`src/rtl/antidroop_iir_mc.sv`:
```
`default_nettype none
// ==========================================================================
// antidroop_iir_mc - multi-channel saturating anti-droop IIR compensator
// Revision 1.0
// ==========================================================================
module antidroop_iir_mc #(
  parameter int CH    = 2,
  parameter int DW    = 16,
  parameter int TW    = 7,
  parameter int SCALE = 15,
  parameter int ACC_W = 48
) (
  input  logic             clk,
  input  logic             rst_n,
  input  logic [CH*DW-1:0] din,
  input  logic [CH*TW-1:0] tapWeight,
  input  logic             trig,
  input  logic             accClr_en,
  input  logic             hold,
  input  logic             bypass,
  input  logic             oflow_clr,
  output logic [CH-1:0]    oflowDetect,
  output logic [CH*DW-1:0] dout
);

  localparam int PW = DW + TW;
  // Accumulator bits from here upward must all match the sign for the scaled value to fit DW
  localparam int OB = SCALE + DW - 1;

  localparam logic signed [ACC_W-1:0] ACC_MAX = {1'b0, {(ACC_W-1){1'b1}}};
  localparam logic signed [ACC_W-1:0] ACC_MIN = {1'b1, {(ACC_W-1){1'b0}}};
  localparam logic signed [DW-1:0]    OUT_MAX = {1'b0, {(DW-1){1'b1}}};
  localparam logic signed [DW-1:0]    OUT_MIN = {1'b1, {(DW-1){1'b0}}};

  logic             trig_a;
  logic             trig_b;
  logic [CH*TW-1:0] tw_a;
  logic [CH*TW-1:0] tw_b;
  logic             acc_clr;

  always_ff @(posedge clk or negedge rst_n) begin
    if (!rst_n) begin
      trig_a <= 1'b0;
      trig_b <= 1'b0;
      tw_a   <= '0;
      tw_b   <= '0;
    end else begin
      trig_a <= trig;
      trig_b <= trig_a;
      tw_a   <= tapWeight;
      tw_b   <= tw_a;
    end
  end

  assign acc_clr = trig_a & ~trig_b & accClr_en;

  for (genvar c = 0; c < CH; c++) begin : g_ch
    logic signed [DW-1:0]    din_c;
    logic signed [DW-1:0]    din_d;
    logic signed [DW-1:0]    corr;
    logic signed [DW-1:0]    dout_q;
    logic signed [DW-1:0]    dout_nx;
    logic signed [TW-1:0]    w_c;
    logic signed [PW-1:0]    mult;
    logic signed [ACC_W:0]   acc_wide;
    logic signed [ACC_W-1:0] acc;
    logic signed [ACC_W-1:0] acc_sat;
    logic signed [DW:0]      sum;
    logic                    oflow;
    logic                    sum_clamp;
    logic                    flag_set;
    logic                    flag;

    assign din_c    = din[c*DW +: DW];
    assign w_c      = tw_b[c*TW +: TW];
    assign acc_wide = {acc[ACC_W-1], acc} + {{(ACC_W+1-PW){mult[PW-1]}}, mult};
    assign acc_sat  = (acc_wide[ACC_W] == acc_wide[ACC_W-1]) ? acc_wide[ACC_W-1:0]
                    : (acc_wide[ACC_W] ? ACC_MIN : ACC_MAX);
    assign oflow     = ~((&acc[ACC_W-1:OB]) | ~(|acc[ACC_W-1:OB]));
    assign corr      = acc[OB:SCALE];
    assign sum       = {din_d[DW-1], din_d} + {corr[DW-1], corr};
    assign sum_clamp = sum[DW] ^ sum[DW-1];
    assign flag_set  = ~bypass & (oflow | sum_clamp);

    always_comb begin
      dout_nx = sum[DW-1:0];
      if (bypass) begin
        dout_nx = din_d;
      end else if (oflow) begin
        dout_nx = acc[ACC_W-1] ? OUT_MIN : OUT_MAX;
      end else if (sum_clamp) begin
        dout_nx = sum[DW] ? OUT_MIN : OUT_MAX;
      end
    end

    always_ff @(posedge clk or negedge rst_n) begin
      if (!rst_n) begin
        din_d  <= '0;
        mult   <= '0;
        acc    <= '0;
        dout_q <= '0;
        flag   <= 1'b0;
      end else begin
        din_d  <= din_c;
        mult   <= PW'(din_c) * PW'(w_c);
        dout_q <= dout_nx;
        // Clear beats hold; a new set condition beats the sticky-flag clear
        if (acc_clr) begin
          acc <= '0;
        end else if (!hold) begin
          acc <= acc_sat;
        end
        if (flag_set) begin
          flag <= 1'b1;
        end else if (oflow_clr) begin
          flag <= 1'b0;
        end
      end
    end

    assign dout[c*DW +: DW] = dout_q;
    assign oflowDetect[c]   = flag;
  end

endmodule
`default_nettype wire

```
`config.mk`:
```
export PLATFORM = asap7
export DESIGN_NAME = antidroop_iir_mc
export DESIGN_NICKNAME = d
export VERILOG_FILES = /design/src/rtl/antidroop_iir_mc.sv
export SDC_FILE = /design/constraint.sdc
export NUM_CORES = 1
export LEC_CHECK = 0
export ABC_AREA = 1
export ABC_CLOCK_PERIOD_IN_PS = 870
export BUFFER_PORTS_ARGS = -buffer_cell BUFx4_ASAP7_75t_R
export CORE_UTILIZATION = 30
export CORNER = TC
export CTS_CLUSTER_SIZE = 16
export DETAILED_ROUTE_END_ITERATION = 16
export PLACE_DENSITY = 0.56
export SYNTH_ARGS = -nofsm -noshare
export SYNTH_HDL_FRONTEND = slang
export SYNTH_SLANG_ARGS = --single-unit
export TNS_END_PERCENT = 10
```
`constraint.sdc`:
```
# times in ps, capacitances in fF
create_clock -name clk -period 870 [get_ports clk]
set_input_delay 43.5 -clock clk [delete_from_list [all_inputs] [get_ports clk]]
set_output_delay 43.5 -clock clk [all_outputs]
set_load 5 [all_outputs]
```
==> results by group, run 1 <==
Synthesis
  – Count of cell types in the netlist: 42
  – Synth warnings: 1
  – Area leader, netlist: DFFASRHQNx1
  – Ys async rst share: 100%
  – Register bit total from synthesis: approximately 240
  – Cell Area, Synth: 359 um^2
  – Area share of the largest cell type after synthesis: 25.1%
  – Largest cells by area after synthesis: DFFASRHQNx1 (25%), XOR2x2 (9.8%), FAx1 (9.8%)
  – Main synth FF type: DFFASRHQNx1
  – Cells after Synth: 2966
  – Post-synthesis sequential area ratio: 25.1%
  – Syn_area_per_cell: 0.121 um^2

CTS
  – Root Driver: BUFx8
  – Max clock buf depth: 3
  – Clock slew at reported path FFs: 15 ps
  – Clock Sinks: 238
  – Num CTS Buffers: 19
  – H-tree levels: 1
  – CTS tree: built
  – Worst-Skew Late Latency: 93 ps

Finish
  – Share of layout cells above drive strength 1: 27.9%
  – Area Overhead vs Synth: 11.6%
  – Final Net Count: about 3600
  – Antenna Cells: 0

Detailed routing
  – Vias: 24926
  – DRT Wirelength: 8100 um
  – Routed Antenna Nets: 0
  – Initial DRT Pass Iterations: 4
  – M4 wire length: 497 um
  – WL M2: ~3400 um
  – Initial DRC Count: 402
  – Wirelength per Cell: 2.18 um
  – Routed M3 length: around 4000 um
  – Post-route DRC: 0
  – Vias per inst: 6.70

STA
  – Final Hold Vio Count: 0
  – F_max: 1260 MHz
  – Clk_skew: 9.51 ps
  – Sum Neg Setup Slack: 0 ps
  – Minimum clock period: between 700 and 800 ps
  – Final setup violation count: 0
  – RSZ-0062 raised after global routing: false
  – Max-slew headroom: 31.0%
  – Final slew viol count: 0
  – Tcrit/Tclk final: 91.4%
  – Worst-margin pin slew: 221 ps

Floorplanning
  – Io pins: between 80 and 90
  – Area of the core: 1190 um^2
  – Die area: about 1300 um^2
  – Initial Util: a little under a third
  – Chip height: 36.6 um
  – Die width: 36.6 um
  – Core Rows: 127

Hold path
  – Worst Hold End: g_ch[0].din_d[10]$_DFF_PN0_
  – Hold Path Class: input pin to flop
  – Hold_sp: din[10]
  – Hold depth: 3

GRT
  – GRT overflow: 0
  – First-pass GRT wire length: 12600 um
  – Vias in the first global route: 23275
  – Largest net degree at the start of global routing: 81
  – Total GRT Usage: 7.28%

Worst setup path
  – Reg2reg start: g_ch[1].mult[22]$_DFF_PN0_
  – Worst Path Required: 946 ps
  – Path depth of the worst reg2reg path: 16
  – Worst path cell trace: INVx1, OA21x2, AO21x1, NOR2x1, INVx1, NOR2x1, OAI21x1, AOI21x1, FAx1, NOR2x1, INVx1, AND2x2, INVx1, AO21x1, AO21x1, NAND2x1
  – Worst-path maximum fanout: 26
  – Critical path's slowest cell: DFFASRHQNx1
  – CP Capture Type: flop
  – Arr. time, crit path: 872 ps
  – WP buf/inv: 4
  – CP Class: flop to flop
  – CP peak stage delay: 115 ps
  – R2R Path End: g_ch[1].acc[18]$_DFFE_PN0P_
  – Startpoint Class: flop
  – Worst path most repeated cell: INVx1
  – R2R setup slack: 75 ps
  – CP Launch Point: g_ch[1].mult[22]$_DFF_PN0_
  – Family with the most delay on the worst path: buffers and inverters

Placed design
  – Gpl congestion: 0.573
  – PortBufs: 86
  – Post-DP HPWL: around 6300 um

Run status
  – Status: completed

Pwr
  – PwrDens: about 9400 nW/um^2
  – Leakage: approximately 0.26 uW
  – Maximum vdd drop: ~3.2 mV
  – Total power: 3770 uW

Run
  – Max_cap viols: 0
==> cells in the mapped netlist, types with 5 or more instances <==
cell type / n
OAI22x1: 9
BUFx2: 64
NAND2x1: 204
MAJx2: 12
AND2x2: 211
AO32x1: 7
XOR2x2: 219
OAI21x1: 170
FAx1: 172
AOI21x1: 127
AND3x1: 39
OR2x2: 22
NOR2x1: 399
BUFx3: 8
INVx1: 569
AO21x1: 190
OA21x2: 131
OR4x1: 6
AOI22x1: 7
NOR2x2: 6
AO221x1: 23
AO22x1: 11
INVx2: 5
DFFASRHQNx1: 238
AND4x1: 14
OR3x1: 19
XNOR2x2: 54
==> worst max-delay path by stage <==
stage	to	slack, ps	cells past startpoint
2_1_floorplan	g_ch[1].mult[21]$_DFF_PN0_	186	19
3_3_place_gp	g_ch[1].acc[18]$_DFFE_PN0P_	82	16
3_5_place_dp	g_ch[1].acc[18]$_DFFE_PN0P_	72	16
4_1_cts	g_ch[1].acc[18]$_DFFE_PN0P_	71	16
5_1_grt	g_ch[1].acc[18]$_DFFE_PN0P_	30	16
6_report	g_ch[1].acc[18]$_DFFE_PN0P_	75	16
==> report_power, final <==
| part | total [uW] | switching (uW) | internal, uW |
|---|---|---|---|
| clock | 280 | 129 | 152 |
| combinational | 2850 | 1510 | 1340 |
| sequential | 646 | 159 | 486 |
| total | 3770 | 1800 | 1970 |
==> worst min-delay path, cell delays in order <==
cell   delay [ps]
BUFx2          15
BUFx4          29
BUFx2          23
==> area by class of cell <==
type                       instances  area (um^2)
tap                              318         9.27
timing repair buffer             251         21.5
inverter                         575         25.3
sequential                       238         90.2
multi-input combinational       2076          238
clock inverter                     2        0.292
fill                            5836          784
tie                              238         10.4
clock buffer                      25         6.30
==> sequential cells by signal, indices dropped and copies added, names as in the netlist <==
signal       cells
g_ch.acc        96
g_ch.din_d      32
g_ch.dout_q     32
g_ch.flag        2
g_ch.mult       46
trig_a           1
trig_b           1
tw_a            14
tw_b            14
==> repair_timing <==
item / 4_1_cts / 5_1_grt
hold buffers: 135 / 4
setup buffers: 0 / 0
endpoints found under the setup margin: 0 / 0
endpoints found under the hold margin: 157 / 4
==> layer usage <==
| metal | GRT usage (%) | part of all wire (%) |
|---|---|---|
| M5 | 0.903 | 1.4 |
| M3 | 15.5 | 51 |
| M7 | 0 | 0 |
| M4 | 1.02 | 6.1 |
| M2 | 17.8 | 42 |
| M6 | 0 | 0 |
==> per-stage QoR <==
stage / instances / utilization, % / cell area (um^2) / hold slack [ps] / worst slack, ps
4_1_cts: 3719 / 33.8 / 401 / 0.175 / 71.2
3_3_place_gp: 3557 / 32.4 / 384 / 46.7 / 81.5
3_5_place_dp: 3557 / 32.4 / 384 / 47.2 / 71.8
6_report: 3723 / 33.8 / 401 / 7.88 / 74.8
2_1_floorplan: 3203 / - / 370 / 22.3 / 186
5_1_grt: 3723 / 33.8 / 401 / 0.0548 / 30.2
==> logic make-up (layout without fill, tap and decap cells) <==
kind of cell    after synthesis  after routing  synth area share [%]
simple gates                937            937                  23.2
compound gates              681            681                  20.5
buf+inv                     651            853                  8.73
xor+xnor                    274            274                  12.2
flops                       238            238                  25.1
fa+ha+maj                   184            184                  10.2
other cells                   1            238                0.0122
==> cells in the final DEF (no fill, tap or decap), types with 4 or more instances in the layout <==
cell	instances
INVx1	568
NOR2x1	399
DFFASRHQNx1	238
TIEHIx1	238
XOR2x2	219
AND2x2	211
NAND2x1	204
AO21x1	190
FAx1	172
OAI21x1	170
BUFx2	142
OA21x2	131
AOI21x1	127
BUFx4	85
XNOR2x2	54
AND3x1	39
BUFx3	24
AO221x1	23
OR2x2	22
OR3x1	19
BUFx16f	16
AND4x1	14
MAJx2	12
AO22x1	11
OAI22x1	9
AO32x1	7
AOI22x1	7
BUFx8	7
NOR2x2	6
INVx2	6
OR4x1	6
AND2x4	4
AOI211x1	4
Power figures use the tool's default switching activity.
==> inputs of run 2 (changes only) <==
CORE_UTILIZATION = 59   (was 30)
PLACE_DENSITY = 0.87   (was 0.56)
==> run 2 against run 1 <==
Effect of this change:
- via count up 0.82%
- sequential share of layout area up 0.27 points
- clock skew down 0.31 ps
- sequential power about the same
- flip-flop and latch count unchanged
- non-clock buffer count down 11
- hold slack worse by 2.0 ps
- first-iteration DRC count up 43%
- critical path depth up 3
- critical path type unchanged
- largest power group unchanged
==> results by group, run 2 (synthesized netlist as in run 1, its figures left out) <==
Pwr
  – Clock Power Share: 7.3% (was 7.4%)
  – Sw Share: 47.4% (was 47.7%)
  – Net switching power: 1780 uW (was 1800 uW)
  – Maximum vdd drop: 3.37 mV (was 3.18 mV)
  – Total power: 3750 uW (was 3770 uW)
  – Internal power: 1970 uW (about the same)
  – Combinational power share: 75.6% (was 75.4%)
  – Reg power frac: 17.1% (about the same)
  – Leakage: 0.260 uW (was 0.261 uW)
  – PwrDens: 9470 nW/um^2 (was 9410 nW/um^2)

GRT
  – First-pass GRT wire length: 11800 um (was 12600 um)
  – Total GRT Usage: 12.7% (was 7.28%)
  – Largest net degree at the start of global routing: 99 (was 81)
  – GRT overflow: 0 (unchanged)
  – Vias in the first global route: 23862 (was 23275)

Floorplanning
  – Die width: 26.7 um (was 36.6 um)
  – Initial Util: 59.4% (was 30.3%)
  – Die area: 712 um^2 (was 1340 um^2)
  – Core Rows: 91 (was 127)
  – Area of the core: 605 um^2 (was 1190 um^2)
  – Io pins: 87 (unchanged)
  – Chip height: 26.7 um (was 36.6 um)

CTS
  – CTS tree: built (unchanged)
  – Clock Sinks: 238 (unchanged)
  – Num CTS Buffers: 19 (unchanged)
  – Root Driver: BUFx8 (unchanged)
  – Clock slew at reported path FFs: 15 ps (about the same)
  – H-tree levels: 1 (unchanged)
  – Max clock buf depth: 3 (unchanged)
  – Setup Fix Bufs, Post-CTS: 0 (unchanged)
  – Worst-Skew Late Latency: 92 ps (was 93 ps)

STA
  – Final slew viol count: 0 (unchanged)
  – Final Hold Vio Count: 0 (unchanged)
  – Tcrit/Tclk final: 88.8% (was 91.4%)
  – F_max: 1290 MHz (was 1260 MHz)
  – Final setup violation count: 0 (unchanged)
  – Max-slew headroom: 2.18% (was 31.0%)
  – RSZ-0062 raised after global routing: false (unchanged)
  – Sum Neg Setup Slack: 0 ps (unchanged)
  – Minimum clock period: 772 ps (was 795 ps)
  – Worst-margin pin slew: 313 ps (was 221 ps)
  – Worst setup margin: 97.6 ps (was 74.8 ps)
  – Clk_skew: 9.20 ps (was 9.51 ps)

Worst setup path
  – Critical path's slowest cell: AND2x2 (was DFFASRHQNx1)
  – Family with the most delay on the worst path: compound AO/OA/AOI/OAI gates (was buffers and inverters)
  – Path depth of the worst reg2reg path: 19 (was 16)
  – Worst path cell trace: XOR2x2, NAND3x1, AOI21x1, AOI21x1, OAI21x1, AOI21x1, OAI21x1, AND2x2, NOR2x1, OAI21x1, AOI21x1, FAx1, NOR2x1, INVx1, AND2x2, INVx1, AO21x1, AO21x1, NAND2x1 (was INVx1, OA21x2, AO21x1, NOR2x1, INVx1, NOR2x1, OAI21x1, AOI21x1, FAx1, NOR2x1, INVx1, AND2x2, INVx1, AO21x1, AO21x1, NAND2x1)
  – Worst Path Required: 938 ps (was 946 ps)
  – CP peak stage delay: 83 ps (was 115 ps)
  – CP Capture Type: flop (unchanged)
  – Worst-path maximum fanout: 26 (unchanged)
  – Arr. time, crit path: 840 ps (was 872 ps)
  – R2R setup slack: 98 ps (was 75 ps)
  – Worst path most repeated cell: AOI21x1 (was INVx1)
  – Instance count on the critical path: 19 (was 16)
  – WP buf/inv: 2 (was 4)
  – Startpoint Class: flop (unchanged)
  – CP Class: flop to flop (unchanged)

Detailed routing
  – Routed M3 length: 3770 um (was 4090 um)
  – DRT Wirelength: 7300 um (was 8100 um)
  – M4 wire length: 960 um (was 497 um)
  – Initial DRC Count: 573 (was 402)
  – Vias: 25130 (was 24926)
  – Routed Antenna Nets: 0 (unchanged)
  – WL M2: 2430 um (was 3390 um)
  – Initial DRT Pass Iterations: 4 (unchanged)
  – Vias per inst: 7.03 (was 6.70)
  – Post-route DRC: 0 (unchanged)
  – Wirelength per Cell: 2.04 um (was 2.18 um)

Finish
  – # fillers: 2994 (was 5836)
  – Area Overhead vs Synth: 10.2% (was 11.6%)
  – Share of layout cells above drive strength 1: 27.6% (was 27.9%)
  – Cell area after layout: 396 um^2 (was 401 um^2)
  – Top reg by flops: g_ch.acc (unchanged)
  – Final Net Count: 3613 (was 3624)
  – Leading registers by flop count: g_ch.acc x96, g_ch.mult x46 (unchanged)
  – Commonest non-fill, non-tap cell in the layout: INVx1 (unchanged)
  – Antenna Cells: 0 (unchanged)
  – Largest register FFs: 96 (unchanged)
  – Most frequent cells in the layout: INVx1 (568), NOR2x1 (399), DFFASRHQNx1 (238), TIEHIx1 (238), XOR2x2 (219) (unchanged)

Placed design
  – Gpl congestion: 0.596 (was 0.573)
  – Post-DP HPWL: 5600 um (was 6300 um)
  – Dpl ws: 114 ps (was 71.8 ps)
  – PortBufs: 86 (unchanged)
  – Area after DPL: 380 um^2 (was 384 um^2)

Run
  – Max_cap viols: 0 (unchanged)

Hold path
  – Hold depth: 3 (unchanged)
  – Hold Path Class: input pin to flop (unchanged)

Run status
  – Status: completed (unchanged)
run 2: final cells by class:
type	instances	area, um^2	share of cell area, %
clock buffer	25	6.20	1.56
clock inverter	2	0.467	0.118
inverter	575	25.3	6.38
multi-input combinational	2076	238	60.0
sequential	238	90.2	22.8
tap	182	5.31	1.34
tie	238	10.4	2.63
timing repair buffer	240	20.6	5.19
run 2: tightest hold or removal path, cell delays in order:
cell   delay [ps]
BUFx2          15
BUFx4          28
BUFx2          23
run 2: per-layer routing:
layer  up-vias  share of wire, %  GRT usage (%)
M3        1703                52           27.3
M4         124                13           2.24
M6           0                 0              0
M7           -                 0              0
M1        9416                 -              -
M2       13885                33           30.4
M5           2               1.8           1.62
run 2: timing repair:
action                     CTS  global route
setup endpoints to repair    0             0
hold buffers               132             1
hold endpoints to repair   134             1
run 2: final timing paths:
path	end	start
hold / removal	g_ch[1].din_d[11]$_DFF_PN0_	din[27]
max in group asynchronous	g_ch[1].acc[28]$_DFFE_PN0P_	rst_n
setup reg to reg	g_ch[1].acc[18]$_DFFE_PN0P_	g_ch[1].acc[2]$_DFFE_PN0P_
setup / recovery	g_ch[1].acc[18]$_DFFE_PN0P_	g_ch[1].acc[2]$_DFFE_PN0P_
hold reg to reg	tw_b[3]$_DFF_PN0_	tw_a[3]$_DFF_PN0_
min in group asynchronous	g_ch[0].acc[44]$_DFFE_PN0P_	rst_n
run 2: metrics by stage:
stage | utilization (%) | instances | hold slack, ps
2_1_floorplan | - | 3203 | 22.3
3_3_place_gp | 62.8 | 3416 | 46.8
3_5_place_dp | 62.8 | 3416 | 47.3
4_1_cts | 65.5 | 3575 | 0.0951
5_1_grt | 65.5 | 3576 | 0.0352
6_report | 65.5 | 3576 | 5.84
run 2: power by group through the flow:
stage / sequential, uW / clock (uW) / combinational [uW]
after floorplan: 615 / 0 / 2570
after global placement: 644 / 0 / 2780
after detailed placement: 646 / 0 / 2800
after CTS: 641 / 276 / 2820
after global routing: 651 / 286 / 2970
final: 643 / 273 / 2840
==> inputs of run 3 (changes only) <==
CORE_UTILIZATION = 30   (was 59)
MAX_ROUTING_LAYER = M5   (was default)
PLACE_DENSITY = 0.56   (was 0.87)
==> run 3 against run 2 <==
Effect of this change:
- hold slack better by 1.3 ps
- clock skew is 0.90 ps higher
- first-iteration DRC count is 4.9% lower
- critical endpoint unchanged
- total power is 0.49% higher
- sequential share of layout area is 0.24 points lower
- global-route usage is 3.2 points lower
- sequential power hardly changed
==> results by group, run 3 (synthesized netlist as in run 1, its figures left out) <==
Run status
  – Status: completed (unchanged)

Pwr
  – Combinational power share: 75.5% (was 75.6%)
  – Reg power frac: 17.1% (about the same)
  – Sw Share: 47.7% (was 47.4%)
  – Net switching power: 1800 uW (was 1780 uW)
  – Leakage: 0.260 uW (about the same)
  – Internal power: 1970 uW (about the same)
  – Maximum vdd drop: 3.10 mV (was 3.37 mV)
  – Clock Power Share: 7.3% (about the same)
  – PwrDens: 9420 nW/um^2 (was 9470 nW/um^2)

Detailed routing
  – Post-route DRC: 0 (unchanged)
  – Wirelength per Cell: 2.19 um (was 2.04 um)
  – Initial DRT Pass Iterations: 4 (unchanged)
  – Vias: 24813 (was 25130)
  – Routed Antenna Nets: 0 (unchanged)
  – Vias per inst: 6.68 (was 7.03)
  – DRT Wirelength: 8130 um (was 7300 um)
  – Initial DRC Count: 545 (was 573)

STA
  – Final slew viol count: 0 (unchanged)
  – Minimum clock period: 785 ps (was 772 ps)
  – Final setup violation count: 0 (unchanged)
  – Hold_ws: 7.11 ps (was 5.84 ps)
  – Final Hold Vio Count: 0 (unchanged)
  – F_max: 1270 MHz (was 1290 MHz)
  – Sum Neg Setup Slack: 0 ps (unchanged)
  – Clk_skew: 10.1 ps (was 9.20 ps)
  – RSZ-0062 raised after global routing: false (unchanged)
  – Tcrit/Tclk final: 90.3% (was 88.8%)
  – Max-slew headroom: 32.8% (was 2.18%)
  – Worst-margin pin slew: 215 ps (was 313 ps)

CTS
  – CTS tree: built (unchanged)
  – Clock Sinks: 238 (unchanged)
  – Setup Fix Bufs, Post-CTS: 0 (unchanged)
  – Worst-Skew Late Latency: 92 ps (about the same)
  – Root Driver: BUFx8 (unchanged)
  – Max clock buf depth: 3 (unchanged)
  – H-tree levels: 1 (unchanged)
  – Clock slew at reported path FFs: 14 ps (was 15 ps)
  – Num CTS Buffers: 19 (unchanged)

Worst setup path
  – Worst-path maximum fanout: 26 (unchanged)
  – Startpoint Class: flop (unchanged)
  – Worst path cell trace: INVx1, OA21x2, AO21x1, NOR2x1, INVx1, NOR2x1, OAI21x1, AOI21x1, FAx1, NOR2x1, INVx1, AND2x2, INVx1, AO21x1, AO21x1, NAND2x1 (was XOR2x2, NAND3x1, AOI21x1, AOI21x1, OAI21x1, AOI21x1, OAI21x1, AND2x2, NOR2x1, OAI21x1, AOI21x1, FAx1, NOR2x1, INVx1, AND2x2, INVx1, AO21x1, AO21x1, NAND2x1)
  – WP buf/inv: 4 (was 2)
  – Worst path most repeated cell: INVx1 (was AOI21x1)
  – CP Class: flop to flop (unchanged)
  – Critical path's slowest cell: DFFASRHQNx1 (was AND2x2)
  – CP Capture Type: flop (unchanged)
  – Family with the most delay on the worst path: buffers and inverters (was compound AO/OA/AOI/OAI gates)
  – CP peak stage delay: 110 ps (was 83 ps)
  – Worst Path Required: 943 ps (was 938 ps)
  – Arr. time, crit path: 858 ps (was 840 ps)

Run
  – Max_cap viols: 0 (unchanged)

Floorplanning
  – Area of the core: 1190 um^2 (was 605 um^2)
  – Die width: 36.6 um (was 26.7 um)
  – Core Rows: 127 (was 91)
  – Initial Util: 30.3% (was 59.4%)
  – Die area: 1340 um^2 (was 712 um^2)
  – Chip height: 36.6 um (was 26.7 um)
  – Io pins: 87 (unchanged)

GRT
  – GRT overflow: 0 (unchanged)
  – First-pass GRT wire length: 12600 um (was 11800 um)
  – Total GRT Usage: 9.49% (was 12.7%)
  – Vias in the first global route: 23129 (was 23862)
  – Largest net degree at the start of global routing: 91 (was 99)

Finish
  – Most frequent cells in the layout: INVx1 (568), NOR2x1 (399), DFFASRHQNx1 (238), TIEHIx1 (238), XOR2x2 (219) (unchanged)
  – Top reg by flops: g_ch.acc (unchanged)
  – Antenna Cells: 0 (unchanged)
  – Commonest non-fill, non-tap cell in the layout: INVx1 (unchanged)
  – Area Overhead vs Synth: 11.4% (was 10.2%)
  – Share of layout cells above drive strength 1: 27.7% (was 27.6%)
  – Largest register FFs: 96 (unchanged)
  – Leading registers by flop count: g_ch.acc x96, g_ch.mult x46 (unchanged)
  – Fin util: 33.8% (was 65.5%)
  – Final Net Count: 3617 (was 3613)

Placed design
  – PortBufs: 86 (unchanged)
  – Post-DP HPWL: 6350 um (was 5600 um)
  – Gpl congestion: 0.641 (was 0.596)

Hold path
  – Hold Path Class: input pin to flop (unchanged)
run 3: cell count changes in the layout (fill, tap and decap cells not counted), sizes merged:
cell,change
INV,+1
CKINVDC,-1
BUF,+4
run 3: per-stage QoR:
stage	cells	power [uW]	setup WS (ps)	area, um^2
floorplan	3203	3180	186	370
global placement	3558	3490	94.2	384
detailed placement	3558	3500	84.3	384
CTS	3715	3790	83.5	400
global route	3716	3950	47.5	400
finish	3716	3770	84.8	400
run 3: per-layer routing:
layer / routed length, um / vias up / GRT usage (%)
M1: - / 9426 / -
M2: 3440 / 14403 / 17.9
M3: 4120 / 879 / 15.5
M4: 456 / 105 / 0.986
M5: 108 / 0 / 0.835
M6: 0 / 0 / -
M7: 0 / - / -
run 3: tightest hold or removal path: cells and delay by family:
family / cells / cell delay (ps)
buf+inv: 3 / 65
run 3: cell type report:
class,count,area [um^2]
well taps,318,9.27
multi-input cells,2076,238
repair buffers,244,21.0
tie cells,238,10.4
inverters,575,25.3
clock inverters,2,0.175
flip-flops and latches,238,90.2
clock buffers,25,6.30
fillers,5881,785
run 3: timing repair:
| action | CTS | global route |
|---|---|---|
| endpoints found under the hold margin | 146 | 1 |
| setup endpoints to repair | 0 | 0 |
| hold buffers | 130 | 1 |
run 3: final timing paths:
check	cells after the start	to	startpoint	slack [ps]
max	16	g_ch[1].acc[18]$_DFFE_PN0P_	g_ch[1].mult[22]$_DFF_PN0_	85
min	3	g_ch[0].din_d[6]$_DFF_PN0_	din[6]	7
max reg2reg	16	g_ch[1].acc[18]$_DFFE_PN0P_	g_ch[1].mult[22]$_DFF_PN0_	85
min reg2reg	1	trig_b$_DFF_PN0_	trig_a$_DFF_PN0_	43
max in group asynchronous	5	g_ch[1].mult[0]$_DFF_PN0_	rst_n	714
min in group asynchronous	4	g_ch[1].acc[34]$_DFFE_PN0P_	rst_n	14
run 3: power groups by stage:
stage	Clock, uW	Sequential, uW	Combinational [uW]
2_1_floorplan	0	615	2570
3_3_place_gp	0	651	2840
3_5_place_dp	0	652	2850
5_1_grt	293	657	3000
4_1_cts	283	647	2860
6_report	276	646	2850
